$ cat config.mk
export PLATFORM = ihp-sg13g2
export DESIGN_NAME = adder_err_sched
export DESIGN_NICKNAME = d
export VERILOG_FILES = /design/src/rtl/adder_err_sched.sv
export SDC_FILE = /design/constraint.sdc
export NUM_CORES = 1
export LEC_CHECK = 0
export ABC_AREA = 1
export ABC_CLOCK_PERIOD_IN_PS = 4450
export BUFFER_PORTS_ARGS = -buffer_cell sg13g2_buf_4
export CELL_PAD_IN_SITES_DETAIL_PLACEMENT = 0
export CELL_PAD_IN_SITES_GLOBAL_PLACEMENT = 1
export CORE_AREA = 22 22 343 346
export DETAILED_ROUTE_END_ITERATION = 6
export DIE_AREA = 0 0 365 368
export GPL_TIMING_DRIVEN = 0
export PLACE_DENSITY_LB_ADDON = 0.1
export SYNTH_ARGS = -nofsm -noshare
export SYNTH_HDL_FRONTEND = slang
export SYNTH_SLANG_ARGS = --single-unit
$ cat constraint.sdc
create_clock -name clk -period 4.45 [get_ports clk]
set_clock_uncertainty 0.2 [all_clocks]
set_input_delay 0.445 -clock clk [delete_from_list [all_inputs] [get_ports clk]]
set_output_delay 0.445 -clock clk [all_outputs]
set_load 0.02 [all_outputs]
$ cat src/rtl/adder_err_sched.sv
`default_nettype none
// +--------------------------------------------------------------------------+
// | Module      : adder_err_sched                                            |
// | Description : Drives operand pairs to an approximate adder and gathers   |
// |               error metrics (error count, max and summed distance).      |
// | Revision    : 1.0 - initial release                                      |
// +--------------------------------------------------------------------------+
module adder_err_sched #(
   parameter int unsigned W    = 16,
   parameter logic [31:0] SEED = 32'h1
) (
   input  logic          clk,
   input  logic          rst_n,
   input  logic          start,
   input  logic          mode,
   input  logic [31:0]   n_samples,
   input  logic          abort,
   output logic [W-1:0]  op_a,
   output logic [W-1:0]  op_b,
   input  logic [W:0]    approx_sum,
   output logic          busy,
   output logic          result_valid,
   input  logic          result_ready,
   output logic [31:0]   err_count,
   output logic [W:0]    max_ed,
   output logic [47:0]   sum_ed
);

   localparam logic [1:0]  S_IDLE   = 2'd0;
   localparam logic [1:0]  S_RUN    = 2'd1;
   localparam logic [1:0]  S_DRAIN  = 2'd2;
   localparam logic [1:0]  S_REPORT = 2'd3;
   localparam logic [31:0] C_TAPS   = 32'h80200003;

   logic [1:0]   r_state;
   logic         r_mode;
   logic [31:0]  r_remaining;
   logic [31:0]  r_cnt;
   logic [31:0]  r_lfsr;

   // Compare stage: the pair on the outputs plus the adder's answer for it
   logic         r_pv;
   logic [W-1:0] r_pa;
   logic [W-1:0] r_pb;
   logic [W:0]   r_psum;

   logic [31:0]  w_first;
   logic [31:0]  w_word;
   logic [W:0]   w_exact;
   logic [W:0]   w_ed;
   logic [48:0]  w_sum_ext;

   function automatic logic [31:0] lfsr_next(input logic [31:0] s);
      return (s >> 1) ^ (s[0] ? C_TAPS : 32'h0);
   endfunction

   assign w_first   = mode ? SEED : 32'h0;
   assign w_word    = r_mode ? r_lfsr : r_cnt;
   assign w_exact   = {1'b0, r_pa} + {1'b0, r_pb};
   assign w_ed      = (w_exact >= r_psum) ? (w_exact - r_psum) : (r_psum - w_exact);
   assign w_sum_ext = {1'b0, sum_ed} + 49'(w_ed);

   assign busy         = (r_state == S_RUN) || (r_state == S_DRAIN);
   assign result_valid = (r_state == S_REPORT);

   always_ff @(posedge clk) begin
      if (!rst_n) begin
         r_state     <= S_IDLE;
         r_mode      <= 1'b0;
         r_remaining <= 32'h0;
         r_cnt       <= 32'h0;
         r_lfsr      <= SEED;
         r_pv        <= 1'b0;
         r_pa        <= '0;
         r_pb        <= '0;
         r_psum      <= '0;
         op_a        <= '0;
         op_b        <= '0;
         err_count   <= 32'h0;
         max_ed      <= '0;
         sum_ed      <= 48'h0;
      end else begin
         r_pv <= 1'b0;

         if (r_pv) begin
            if ((w_ed != '0) && (err_count != 32'hFFFF_FFFF))
               err_count <= err_count + 32'd1;
            if (w_ed > max_ed)
               max_ed <= w_ed;
            sum_ed <= w_sum_ext[48] ? 48'hFFFF_FFFF_FFFF : w_sum_ext[47:0];
         end

         case (r_state)
            S_IDLE: begin
               if (start) begin
                  r_mode      <= mode;
                  r_remaining <= n_samples;
                  err_count   <= 32'h0;
                  max_ed      <= '0;
                  sum_ed      <= 48'h0;
                  // The first pair goes out on the accepting edge itself
                  if (n_samples == 32'h0) begin
                     r_cnt   <= 32'h0;
                     r_lfsr  <= SEED;
                     r_state <= S_REPORT;
                  end else begin
                     op_a    <= w_first[W-1:0];
                     op_b    <= w_first[2*W-1:W];
                     r_cnt   <= mode ? 32'h0 : 32'h1;
                     r_lfsr  <= mode ? lfsr_next(SEED) : SEED;
                     r_state <= S_RUN;
                  end
               end
            end
            S_RUN: begin
               if (abort) begin
                  r_state <= S_IDLE;
               end else begin
                  r_pv   <= 1'b1;
                  r_pa   <= op_a;
                  r_pb   <= op_b;
                  r_psum <= approx_sum;
                  if (r_remaining == 32'd1) begin
                     r_state <= S_DRAIN;
                  end else begin
                     op_a        <= w_word[W-1:0];
                     op_b        <= w_word[2*W-1:W];
                     r_remaining <= r_remaining - 32'd1;
                     if (r_mode)
                        r_lfsr <= lfsr_next(r_lfsr);
                     else
                        r_cnt <= r_cnt + 32'd1;
                  end
               end
            end
            S_DRAIN: begin
               r_state <= abort ? S_IDLE : S_REPORT;
            end
            S_REPORT: begin
               if (result_ready)
                  r_state <= S_IDLE;
            end
            default: r_state <= S_IDLE;
         endcase
      end
   end

endmodule
`default_nettype wire

---- After elaboration in Yosys (flattened, before gate mapping) ----
Index checks and enable logic that the tools add are counted.
Widths: inputs -> output; s select.
word-level totals
  register bits ........................... 278
  bits in latches ......................... 0
  memory bits (writable) .................. 0
  ROM bits ................................ 0
  input bits .............................. 55
  output and inout port bits .............. 131
  word-level logic and storage cells ...... 104
  memories ................................ 0
cells by class
  add/sub/neg operators ................... 7
  multipliers ............................. 0
  divide/modulo/power cells ............... 0
  $lt $le $gt $ge ......................... 2
  eq/ne operators ......................... 13
  shift-type cells ........................ 0
  mux-type cells .......................... 52
  bitwise operators ....................... 2
  reductions and logical operators ........ 14
operators with widths
  operator               number
  $mux 32                19
  $mux 48                4
  $pmux 32 s2            3
  $mux 16                8
  $mux 17                5
  $add 32x1->32 const B  2
  $pmux 16 s2            2
  $add 48x17->49         1
  $sub 17x17->17         2
  $eq 32x1->1 const B    1
  $logic_not 32->1       1
  $ne 32x32->1 const B   1
  $sub 32x1->32 const B  1
  $xor 31x32->32         1
  $add 16x16->17         1
  $ge 17x17->1           1
  $gt 17x17->1           1
  $reduce_bool 17->1     1
  $reduce_and 5->1       3
  $mux 2                 6
  $ne 2x2->1 const B     6
  $pmux 2 s4             1
  $reduce_and 2->1       3
  $eq 2x2->1 const B     2
  other kinds (11)       14

---- Depth between registers and ports, before layout ----
Gate-level depths: netlist of run 1.
  depth in word-level cells ............... 9
  mapped depth ............................ 74

---- Worst setup path after synthesis of run 1 ----
Ideal clock, no wire load.
  kind .................................... register to register
  from .................................... reg r_state[0]
  to ...................................... reg r_cnt[31]
  arrival ................................. 3,748 ps
  slack ................................... 374 ps
  cell stages (with the launch flop) ...... 75
  buffers on the path ..................... 4
  path through ............................ dfrbpq_1 -> buf_8 -> inv_8 -> nor2_2 -> buf_8 -> inv_16 -> nor2_2 -> inv_4 -> buf_16 -> nand2_1 -> nand2_2 -> buf_16 -> nor2_2 -> nand3_1 -> inv_2 -> nand2_1 -> inv_2 -> nand2_1 -> [... 39 more ...] -> nand2_1 -> inv_2 -> nand2_1 -> inv_2 -> nand2_1 -> inv_1 -> nand2_1 -> inv_2 -> nand2_1 -> inv_2 -> nand2_1 -> inv_2 -> nand2_2 -> inv_2 -> nand2_1 -> inv_1 -> nor2_1 -> nor3_1
RTL lines
  what                      line  RTL
  start: declaration        35    logic [1:0] r_state;
  start signal: assignment  137   r_state <= abort ? S_IDLE : S_REPORT;
  end signal: assignment    109   r_cnt <= mode ? 32'h0 : 32'h1;
  end signal: assignment    132   r_cnt <= r_cnt + 32'd1;
  end: declaration          38    logic [31:0] r_cnt;

---- Worst setup path in the final report of run 1 ----
  from .................................... reg r_pa[0]
  to ...................................... reg sum_ed[23]
on the way
  cells in the longest elaborated chain, start to end .. 8
  elaborated cells between the ends (all ways) .. 10
  classes of those cells .................. add/sub: 4; order compare: 1; mux: 5
RTL lines
  what                                            line  RTL
  start: declaration                              43    logic [W-1:0] r_pa;
  start signal: assignment                        120   r_pa <= op_a;
  $add 16x16->17 (*)                              59    assign w_exact = {1'b0, r_pa} + {1'b0, r_pb};
  $sub 17x17->17 or $ge 17x17->1 (tied branches)  60    assign w_ed = (w_exact >= r_psum) ? (w_exact - r_psum) : (r_psum - w_exact);
  $mux 17 (*)                                     60
  $add 48x17->49 (*)                              61    assign w_sum_ext = {1'b0, sum_ed} + 49'(w_ed);
  $mux 48 (*)                                     90    sum_ed <= w_sum_ext[48] ? 48'hFFFF_FFFF_FFFF : w_sum_ext[47:0];
  $mux 48 (*)                                     85    if (r_pv) begin
  $mux 48                                         95    if (start) begin
  $mux 48 (*)                                     93    case (r_state)
  end signal: assignment                          90
  end: declaration                                26    output logic [47:0] sum_ed
Mark *: on every way between the ends. The rest lies on a longest branch, timed or not.
A chain may end at the register's enable or synchronous reset.

==> qor.yml, run 1 <==
ys_types: 42
worst_ep_arrival_time_ps: 4550
power_per_cell_area_nw_per_um2: 189
drt_first_iter_violations: 805
wl_mm: 89.9
synth.avg_cell_area_um2: 13.7
end_kind: "flop"
synth_seq_cells: 278
max_stage_delay_ps: 190
min_to: "r_pa[8]"
hold_start: "r_pa[8]"
route.metal4.wl_mm: 2.97
h-tree-depth: 3
hpwl_mm: 68.4
wl_per_cell_um: 27.5
max-vdd-ir-drop_v: 0.0132
dieHeight_um: 368
vias: 17700
violations: "setup timing"
finalHoldViolCount: 0
numCtsBuffers: 44
clock-sinks: 278
startpoint: "r_pa[0]"
grt_util_all_layers_pct: 8.38
hold-path-cell-count: 2
ff2ff_path_depth: 56
setup_slack_ps: -146
switching_power_mw: 2.14
clk_path_buf_depth: 3
portBuffers: 184
drive_above_1_share_pct: 20.3
initial_core_util_pct: 29.8
holdBufCountCts: 0
taps: 0
status: "finished with violations"
crit_top_cell: "nand2_2"
antenna_found_initial: 0
post_drt_via_cell_ratio: 5.42
ys.flop_type: "dfrbpq_1"
p_sw_share_pct: 26.2
syn_inst: 2241
global_route.usage.metal2_pct: 20.2
post-route-drc-count: 0
slew_viol_final: 0
grtUsagemetal3_pct: 13.5
metal3_length_mm: 39.3
n_antenna_cell: 0
r2r-end: "sum_ed[23]"
worst_pin_slew_ps: 393
io_pins: 186
clock_latency_ps: 280
core_area_um2: 103000
p_leak_nw: 3970
rr_startpoint: "r_pa[0]"
comb_power_share_pct: 25.7
fin_setup_tns_ps: -5080
fin_nets: 3321
period_share_pct: 103
fillers: 6567
period_minus_slack_ps: 4600
dieWidth_um: 365
die-area_um2: 134000
hold_path_class: "reg -> reg"
areaGrowthSynthToFinish_pct: 40.8
power_mw: 8.15
worstPathRequired_ps: 4400
hold_slack_ps: 99.8
power.share.clock_pct: 30.1
rsz0062_at_grt: "true"
yosysWarningCount: 1
crit_slowest_cell: "dfrbpq_2"
setup_viol: 47
grtUsagemetal4_pct: 0.397
place_area_um2: 36000
pwr-share-seq_pct: 44.2
grt.overflow.total: 0
cap_violations: 0
fin_area_um2: 43200
fp-row-count: 85
grt_pass1_vias: 17600
grt_pass1_wl_mm: 129
antenna_left: 0
r2r_setup_slack_ps: -150
max_freq_mhz: 218
drtPass1Iterations: 5
root_buffer: "buf_16"
metal2Wirelength_mm: 47.6
global_route.peak_usage_layer: "Metal2"
crit_type: "reg -> reg"
place_ws_ps: -1040
grt_max_degree: 9
drv_fanout: 0
ys_seq_area_share_pct: 44.4
gp_congestion: 0.506
cts_tree: "built"
p_int_mw: 6.01
path_clk_slew_ps: 20
netlist_area_um2: 30700
path_max_fanout: 8
cp-start-kind: "flop"
slew_headroom_pct: 84.3
-- final cells by class --
type                       instances  area, um2  share of cell area [%]
sequential                       278      13600                    31.5
timing repair buffer             711       7370                    17.1
inverter                         291       1790                    4.14
clock inverter                     1       7.26                  0.0168
tie                              278       2020                    4.67
multi-input combinational       1552      14700                    34.0
buffer                           110       1500                    3.48
clock buffer                      49       2220                    5.14
-- state kept, by name (all words and copies together) (netlist names) --
register,count
r_psum,17
sum_ed,48
r_lfsr,32
r_pa,16
op_a,16
r_remaining,32
op_b,16
err_count,32
r_mode,1
r_pv,1
max_ed,17
r_pb,16
r_state,2
r_cnt,32
-- cells in the final DEF, fill, tap and decap left out, types with 3 or more instances in the layout --
| cell type | Yosys | layout |
|---|---|---|
| a221oi_1 | 8 | 8 |
| nand3_1 | 106 | 106 |
| buf_2 | 13 | 31 |
| buf_16 | 10 | 77 |
| nor4_1 | 25 | 22 |
| nor3_1 | 94 | 74 |
| inv_2 | 37 | 46 |
| buf_8 | 13 | 25 |
| nand4_1 | 19 | 19 |
| o21ai_1 | 199 | 199 |
| buf_1 | 82 | 547 |
| nor2_2 | 20 | 66 |
| and2_1 | 7 | 6 |
| nand2_1 | 289 | 220 |
| a21o_1 | 8 | 8 |
| nor2_1 | 284 | 238 |
| a22oi_1 | 36 | 36 |
| inv_8 | 1 | 3 |
| dfrbpq_2 | 0 | 6 |
| inv_4 | 3 | 10 |
| nor4_2 | 1 | 4 |
| tiehi | 1 | 278 |
| inv_1 | 249 | 232 |
| nand2_2 | 62 | 131 |
| nor2b_2 | 3 | 4 |
| a21oi_2 | 3 | 39 |
| xor2_1 | 31 | 31 |
| nor2b_1 | 20 | 19 |
| dfrbpq_1 | 278 | 272 |
| a21oi_1 | 262 | 226 |
| nor3_2 | 4 | 24 |
| nand2b_2 | 1 | 3 |
| xnor2_1 | 27 | 27 |
| nand2b_1 | 27 | 25 |
| buf_4 | 1 | 190 |
| nand3b_1 | 7 | 7 |
-- stage by stage --
stage	utilization [%]	instances
3_3_place_gp	34.3	2702
4_1_cts	40.0	3122
2_1_floorplan	-	2518
5_1_grt	41.9	3270
6_report	41.9	3270
3_5_place_dp	34.9	2787
-- metal layers --
metal   up-vias  share of wire, %
Metal4        8               3.3
Metal3      392                44
Metal1     9343                 -
Metal2     7978                53
Metal5        -             0.013
-- cells in the mapped netlist (7+ instances only) --
| cell | n | area share, % |
|---|---|---|
| nand2b_1 | 27 | 0.80 |
| and2_1 | 7 | 0.21 |
| a22oi_1 | 36 | 1.3 |
| nor4_1 | 25 | 0.89 |
| nand2_2 | 62 | 2.2 |
| a221oi_1 | 8 | 0.38 |
| inv_1 | 249 | 4.4 |
| xnor2_1 | 27 | 1.3 |
| buf_1 | 82 | 1.9 |
| nand2_1 | 289 | 6.8 |
| nor3_1 | 94 | 2.8 |
| o21ai_1 | 199 | 5.9 |
| a21o_1 | 8 | 0.33 |
| nor2b_1 | 20 | 0.59 |
| nand4_1 | 19 | 0.67 |
| buf_2 | 13 | 0.38 |
| xor2_1 | 31 | 1.5 |
| nor2_2 | 20 | 0.71 |
| nor2_1 | 284 | 6.7 |
| a21oi_1 | 262 | 7.7 |
| nand3_1 | 106 | 3.1 |
| inv_2 | 37 | 0.88 |
| dfrbpq_1 | 278 | 44 |
| nand3b_1 | 7 | 0.29 |
| buf_8 | 13 | 1.0 |
| buf_16 | 10 | 1.5 |
-- logic make-up (layout without fill, tap and decap cells) --
family / Yosys count / after routing / synth area share (%)
and+or+nand+nor: 977 / 977 / 26.6
AOI/OAI and AO/OA: 516 / 516 / 15.8
buffers and inverters: 410 / 1162 / 10.4
DFF: 278 / 278 / 44.4
xor gates and xnor gates: 58 / 58 / 2.74
other: 1 / 278 / 0.0237
muxes: 1 / 1 / 0.0650
-- critical path: cells and delay by family, from the launching register on --
| kind | cells | cell delay (ps) |
|---|---|---|
| xor+xnor | 1 | 120 |
| simple gates | 42 | 2830 |
| compound gates | 3 | 270 |
| flops | 1 | 190 |
| buf+inv | 10 | 860 |
-- power groups by stage --
stage / combinational, mW / sequential [mW] / clock [mW]
detailed placement: 1.57 / 3.63 / 0
CTS: 1.94 / 3.61 / 2.49
global route: 2.32 / 3.62 / 2.58
floorplan: 1.06 / 3.63 / 0
global placement: 1.52 / 3.63 / 0
finish: 2.09 / 3.60 / 2.45
-- how the worst max path moves through the flow --
stage | to | slack, ps | depth (start not counted)
floorplan | r_cnt[31] | 370 | 74
global placement | sum_ed[7] | -470 | 51
detailed placement | sum_ed[14] | -1040 | 50
CTS | sum_ed[16] | -110 | 51
global route | sum_ed[28] | -550 | 55
finish | sum_ed[23] | -150 | 56
-- what timing repair did --
item,4_1_cts,5_1_grt
gates resized for setup,169,147
pin swaps,79,116
endpoints found under the setup margin,76,82
setup buffers,305,208
(Power assumes the default switching activity.)
==> run 2, diff against run 1 <==
REMOVE_ABC_BUFFERS = 1   (was unset)
==> run 2 against run 1 <==
Compared with the run above: the run still ends with setup timing unresolved; final area is 3.2% lower; critical path depth stayed put; count of clock-buffer cells in the layout stayed put; sequential cell count stayed put; fmax hardly changed; combinational power is 13% lower; die area stayed put; power is 3.5% lower; critical path type unchanged; critical endpoint is now sum_ed[40]; largest power group unchanged.
==> qor.yml, run 2 (synthesis gave the netlist of run 1 again) <==
status: "finished with violations"  # unchanged
violations: "setup timing"  # unchanged
slew_viol_final: 0  # unchanged
metal3_length_mm: 35.7  # was 39.3 mm
crit_type: "reg -> reg"  # unchanged
period_share_pct: 103  # about the same
regMostFlops: "sum_ed"  # unchanged
path_clk_slew_ps: 30  # was 20 ps
ff2ff_path_depth: 56  # unchanged
rr_startpoint: "r_pa[0]"  # unchanged
critical_path_depth: 56  # unchanged
clock-sinks: 278  # unchanged
setup_slack_ps: -148  # was -146 ps
p_sw_share_pct: 25.2  # was 26.2%
fillers: 6671  # was 6,567
crit_slowest_cell: "dfrbpq_2"  # unchanged
h-tree-depth: 3  # unchanged
taps: 0  # unchanged
end_kind: "flop"  # unchanged
r2r-end: "sum_ed[40]"  # was sum_ed[23]
drtPass1Iterations: 4  # was 5
drt_first_iter_violations: 728  # was 805
seqCellArea_um2: 13600  # unchanged
max_stage_delay_ps: 190  # about the same
dieHeight_um: 368  # unchanged
comb_power_share_pct: 23.1  # was 25.7%
multi_input_area_um2: 14500  # was 14,700 um2
period_minus_slack_ps: 4600  # about the same
drv_fanout: 0  # unchanged
route.metal4.wl_mm: 2.32  # was 2.97 mm
setup_viol: 50  # was 47
startpoint: "r_pa[0]"  # unchanged
grt_util_all_layers_pct: 7.64  # was 8.38%
vias: 17100  # was 17,700
dieWidth_um: 365  # unchanged
metal2Wirelength_mm: 43.8  # was 47.6 mm
final_common_cell: "buf_1"  # unchanged
r2r_setup_slack_ps: -150  # about the same
worstPathRequired_ps: 4410  # was 4400 ps
wl_mm: 81.9  # was 89.9 mm
drive_above_1_share_pct: 18.4  # was 20.3%
path_max_fanout: 5  # was 8
largest_reg_flops: 48  # unchanged
timing.critical_path.max_delay_family: "simple AND/OR/NAND/NOR gates"  # unchanged
n_antenna_cell: 0  # unchanged
finalHoldViolCount: 0  # unchanged
gp_congestion: 0.502  # was 0.506
crit_top_cell: "nand2_2"  # unchanged
worst_pin_slew_ps: 384  # was 393 ps
post-route-drc-count: 0  # unchanged
post_drt_via_cell_ratio: 5.35  # was 5.42
numCtsBuffers: 44  # unchanged
clk_path_buf_depth: 3  # unchanged
clock_latency_ps: 280  # about the same
power_per_cell_area_nw_per_um2: 188  # was 189 nW/um2
io_pins: 186  # unchanged
fin_setup_tns_ps: -4660  # was -5080 ps
cts_tree: "built"  # unchanged
hpwl_mm: 61.2  # was 68.4 mm
slew_headroom_pct: 84.7  # was 84.3%
grt_max_degree: 9  # unchanged
cp-start-kind: "flop"  # unchanged
root_buffer: "buf_16"  # unchanged
fp-row-count: 85  # unchanged
pwr-share-seq_pct: 45.8  # was 44.2%
areaGrowthSynthToFinish_pct: 36.4  # was 40.8%
wl_per_cell_um: 25.6  # was 27.5 um
worst_ep_arrival_time_ps: 4550  # about the same
cp_num_buf_inv: 6  # was 10
hold_path_class: "reg -> reg"  # unchanged
crit_path_end: "sum_ed[40]"  # was sum_ed[23]
switching_power_mw: 1.98  # was 2.14 mW
cap_violations: 0  # unchanged
max_freq_mhz: 218  # about the same
grt.overflow.total: 0  # unchanged
die-area_um2: 134000  # unchanged
p_int_mw: 5.88  # was 6.01 mW
grt_pass1_wl_mm: 120  # was 129 mm
place_ws_ps: -2270  # was -1040 ps
initial_core_util_pct: 29.8  # unchanged
max-vdd-ir-drop_v: 0.00484  # was 0.0132 V
grt_pass1_vias: 16900  # was 17,600
portBuffers: 185  # was 184
final_cell_mix: "512 x buf_1, 278 x tiehi, 272 x dfrbpq_1, 252 x nor2_1, 239 x inv_1"  # was 547 x buf_1, 278 x tiehi, 272 x dfrbpq_1, 238 x nor2_1, 232 x inv_1
core_area_um2: 103000  # unchanged
fin_nets: 3253  # was 3,321
power.share.clock_pct: 31.0  # was 30.1%
antenna_found_initial: 0  # unchanged
antenna_left: 0  # unchanged
rsz0062_at_grt: "true"  # unchanged
p_leak_nw: 4020  # was 3970 nW
==> run 2: cell count changes in the layout (fill, tap and decap cells not counted), sizes merged <==
cell,change
buf,-68
==> run 2: per-layer routing <==
metal	GRT usage [%]	share of wire, %	up-vias
Metal2	18.4	54	7611
Metal1	-	-	9221
Metal4	0.394	2.8	4
Metal5	0	0.022	-
Metal3	12.3	44	288
==> run 2: area by class of cell <==
type                            count  share of cell area (%)
Clock buffer                       49                    5.31
Clock inverter                      1                  0.0173
Inverter                          291                    4.33
Multi-Input combinational cell   1552                    34.7
Sequential cell                   278                    32.6
Tie cell                          278                    4.82
Timing Repair Buffer              753                    18.2
==> run 2: power by group through the flow <==
| stage | combinational (mW) | sequential, mW | clock (mW) |
|---|---|---|---|
| 6_report | 1.82 | 3.60 | 2.44 |
| 5_1_grt | 2.04 | 3.62 | 2.59 |
| 4_1_cts | 1.64 | 3.61 | 2.49 |
| 3_5_place_dp | 1.44 | 3.63 | 0 |
| 3_3_place_gp | 1.38 | 3.63 | 0 |
| 2_1_floorplan | 0.950 | 3.63 | 0 |
==> run 2: worst min path at each step <==
| stage | cells past startpoint | end | start | slack (ps) |
|---|---|---|---|---|
| finish | 2 | r_pb[1] | op_b[1] | 100 |
| global route | 3 | r_psum[16] | approx_sum[16] | 80 |
| CTS | 3 | r_psum[16] | approx_sum[16] | 80 |
| detailed placement | 2 | r_pb[10] | r_pb[10] | 90 |
| global placement | 2 | r_pb[5] | r_pb[5] | 90 |
| floorplan | 2 | r_remaining[27] | r_remaining[27] | 80 |
==> run 2: timing repair <==
action / in CTS / in global routing
pin swaps: 60 / 75
gates resized for setup: 172 / 108
setup endpoints to repair: 123 / 103
gates cloned: 0 / 0
hold buffers: 0 / 0
setup buffers: 258 / 234
==> run 2: worst reg2reg max path: cells and delay by family, from the launching register on <==
family	cells	stage delay (ps)
DFF	1	190
AOI/OAI and AO/OA	3	250
buffers and inverters	6	620
xor gates and xnor gates	1	110
and+or+nand+nor	46	3090
==> run 2: per-stage QoR <==
| stage | cells | utilization, % | power [mW] | hold slack [ps] | area [um2] |
|---|---|---|---|---|---|
| 5_1_grt | 3202 | 40.6 | 8.24 | 83.7 | 41800 |
| 3_5_place_dp | 2722 | 33.9 | 5.08 | 92.2 | 34900 |
| 3_3_place_gp | 2584 | 32.9 | 5.02 | 92.0 | 33900 |
| 4_1_cts | 3019 | 38.8 | 7.74 | 77.4 | 39900 |
| 2_1_floorplan | 2399 | - | 4.58 | 76.7 | 31200 |
| 6_report | 3202 | 40.6 | 7.87 | 97.7 | 41800 |
==> run 3, diff against run 2 <==
SKIP_CTS_REPAIR_TIMING = 1   (was unset)
==> run 3 against run 2 <==
Compared with the run above: the run still ends with setup timing unresolved; count of clock-buffer cells in the layout unchanged; final area down 4.2%; core utilization down 1.7 points.
==> qor.yml, run 3 (synthesis gave the netlist of run 1 again) <==
grt_max_degree: 9  # unchanged
antenna_found_initial: 0  # unchanged
die-area_um2: 134000  # unchanged
fin_nets: 3060  # was 3,253
io_pins: 186  # unchanged
worst_ep_arrival_time_ps: 4780  # was 4550 ps
fp-row-count: 85  # unchanged
fillers: 6749  # was 6,671
taps: 0  # unchanged
final_cell_mix: "338 x buf_1, 278 x tiehi, 273 x dfrbpq_1, 254 x nor2_1"  # was 512 x buf_1, 278 x tiehi, 272 x dfrbpq_1, 252 x nor2_1, 239 x inv_1
hold_path_class: "reg -> reg"  # unchanged
wl_mm: 77.9  # was 81.9 mm
p_leak_nw: 4110  # was 4020 nW
clk_path_buf_depth: 3  # unchanged
grt_pass1_vias: 15900  # was 16,900
finalHoldViolCount: 0  # unchanged
path_clk_slew_ps: 30  # about the same
crit_type: "reg -> reg"  # unchanged
slew_viol_final: 0  # unchanged
numCtsBuffers: 44  # unchanged
place_area_um2: 34900  # unchanged
n_antenna_cell: 0  # unchanged
setup_viol: 54  # was 50
setup_slack_ps: -376  # was -148 ps
cap_violations: 0  # unchanged
seqCellArea_um2: 13600  # about the same
fin_area_um2: 40100  # was 41,800 um2
period_share_pct: 108  # was 103%
largest_reg_flops: 48  # unchanged
drive_above_1_share_pct: 18.0  # was 18.4%
grt_pass1_wl_mm: 113  # was 120 mm
worstPathRequired_ps: 4410  # about the same
initial_core_util_pct: 29.8  # unchanged
grt.overflow.total: 0  # unchanged
crit_top_cell: "buf_1"  # was nand2_2
post-route-drc-count: 0  # unchanged
antenna_left: 0  # unchanged
rsz0062_at_grt: "true"  # unchanged
root_buffer: "buf_16"  # unchanged
drv_fanout: 0  # unchanged
h-tree-depth: 3  # unchanged
final_common_cell: "buf_1"  # unchanged
hpwl_mm: 61.2  # unchanged
drt_first_iter_violations: 598  # was 728
clock_latency_ps: 280  # about the same
max_stage_delay_ps: 200  # was 190 ps
cts_tree: "built"  # unchanged
portBuffers: 185  # unchanged
power_per_cell_area_nw_per_um2: 191  # was 188 nW/um2
clock-sinks: 278  # unchanged
wl_per_cell_um: 25.9  # was 25.6 um
core_area_um2: 103000  # unchanged
dieHeight_um: 368  # unchanged
path_max_fanout: 8  # was 5
violations: "setup timing"  # unchanged
gp_congestion: 0.502  # unchanged
fin_setup_tns_ps: -10860  # was -4660 ps
slew_headroom_pct: 84.6  # was 84.7%
period_minus_slack_ps: 4830  # was 4600 ps
vias: 16200  # was 17,100
drtPass1Iterations: 4  # unchanged
worst_pin_slew_ps: 385  # was 384 ps
grt_util_all_layers_pct: 7.25  # was 7.64%
max-vdd-ir-drop_v: 0.00242  # was 0.00484 V
hold_slack_ps: 98.3  # was 97.7 ps
max_freq_mhz: 207  # was 218 MHz
dieWidth_um: 365  # unchanged
fin_util_pct: 38.9  # was 40.6%
status: "finished with violations"  # unchanged
post_drt_via_cell_ratio: 5.39  # was 5.35
crit_slowest_cell: "xor2_1"  # was dfrbpq_2
regMostFlops: "sum_ed"  # unchanged
cp-start-kind: "flop"  # unchanged
multi_input_area_um2: 14400  # was 14,500 um2
end_kind: "flop"  # unchanged
areaGrowthSynthToFinish_pct: 30.7  # was 36.4%
==> run 3: cell count changes in the layout (fill, tap and decap cells not counted), moves of 4 or more <==
| cell | previous run | this run |
|---|---|---|
| a21oi_1 | 235 | 240 |
| a21oi_2 | 30 | 25 |
| buf_1 | 512 | 338 |
| buf_2 | 17 | 9 |
| buf_8 | 27 | 13 |
| inv_1 | 239 | 243 |
| nand2_1 | 234 | 243 |
| nand2_2 | 117 | 108 |
| nor3_1 | 74 | 80 |
| nor3_2 | 24 | 18 |
==> run 3: worst paths after layout <==
kind	startpoint	endpoint	slack, ps	cells past startpoint
setup reg to reg	r_pb[0]	sum_ed[12]	-380	52
setup / recovery	r_pb[0]	sum_ed[12]	-380	52
hold reg to reg	op_b[1]	r_pb[1]	100	2
hold / removal	op_b[1]	r_pb[1]	100	2
==> run 3: cell type report <==
| cell class | instances | share of cell area [%] |
|---|---|---|
| inverter | 291 | 4.44 |
| clock inverter | 1 | 0.0181 |
| clock buffer | 49 | 5.54 |
| tie | 278 | 5.03 |
| multi-input combinational | 1552 | 36.0 |
| timing repair buffer | 560 | 15.0 |
| sequential | 278 | 34.0 |
==> run 3: where the power goes <==
group,switching (mW),internal (mW)
Clock,0.833,1.60
Sequential,0.0652,3.54
Combinational,1.01,0.604
Total,1.91,5.74
==> run 3: through the flow <==
stage / std cells / total power [mW] / setup slack, ps
final: 3009 / 7.66 / -376
after global routing: 3009 / 8.02 / -814
after CTS: 2772 / 7.54 / -2300
after detailed placement: 2722 / 5.08 / -2270
after global placement: 2584 / 5.02 / -2630
after floorplan: 2399 / 4.58 / -1140
==> run 3: worst max-delay path, delay by kind of cell (launching register included) <==
kind	cells	cell delay, ps
XOR/XNOR	2	370
AO/OA/AOI/OAI	5	600
flip-flops	1	190
AND/OR/NAND/NOR	25	1820
buffers and inverters	20	1520
==> run 3: routing by layer <==
layer / up-vias / routed length [um] / share of wire, % / GRT usage [%]
Metal5: - / 0 / 0 / 0
Metal1: 8824 / - / - / -
Metal3: 221 / 34800 / 45 / 12.1
Metal4: 0 / 1760 / 2.3 / 0.172
Metal2: 7169 / 41400 / 53 / 17.2
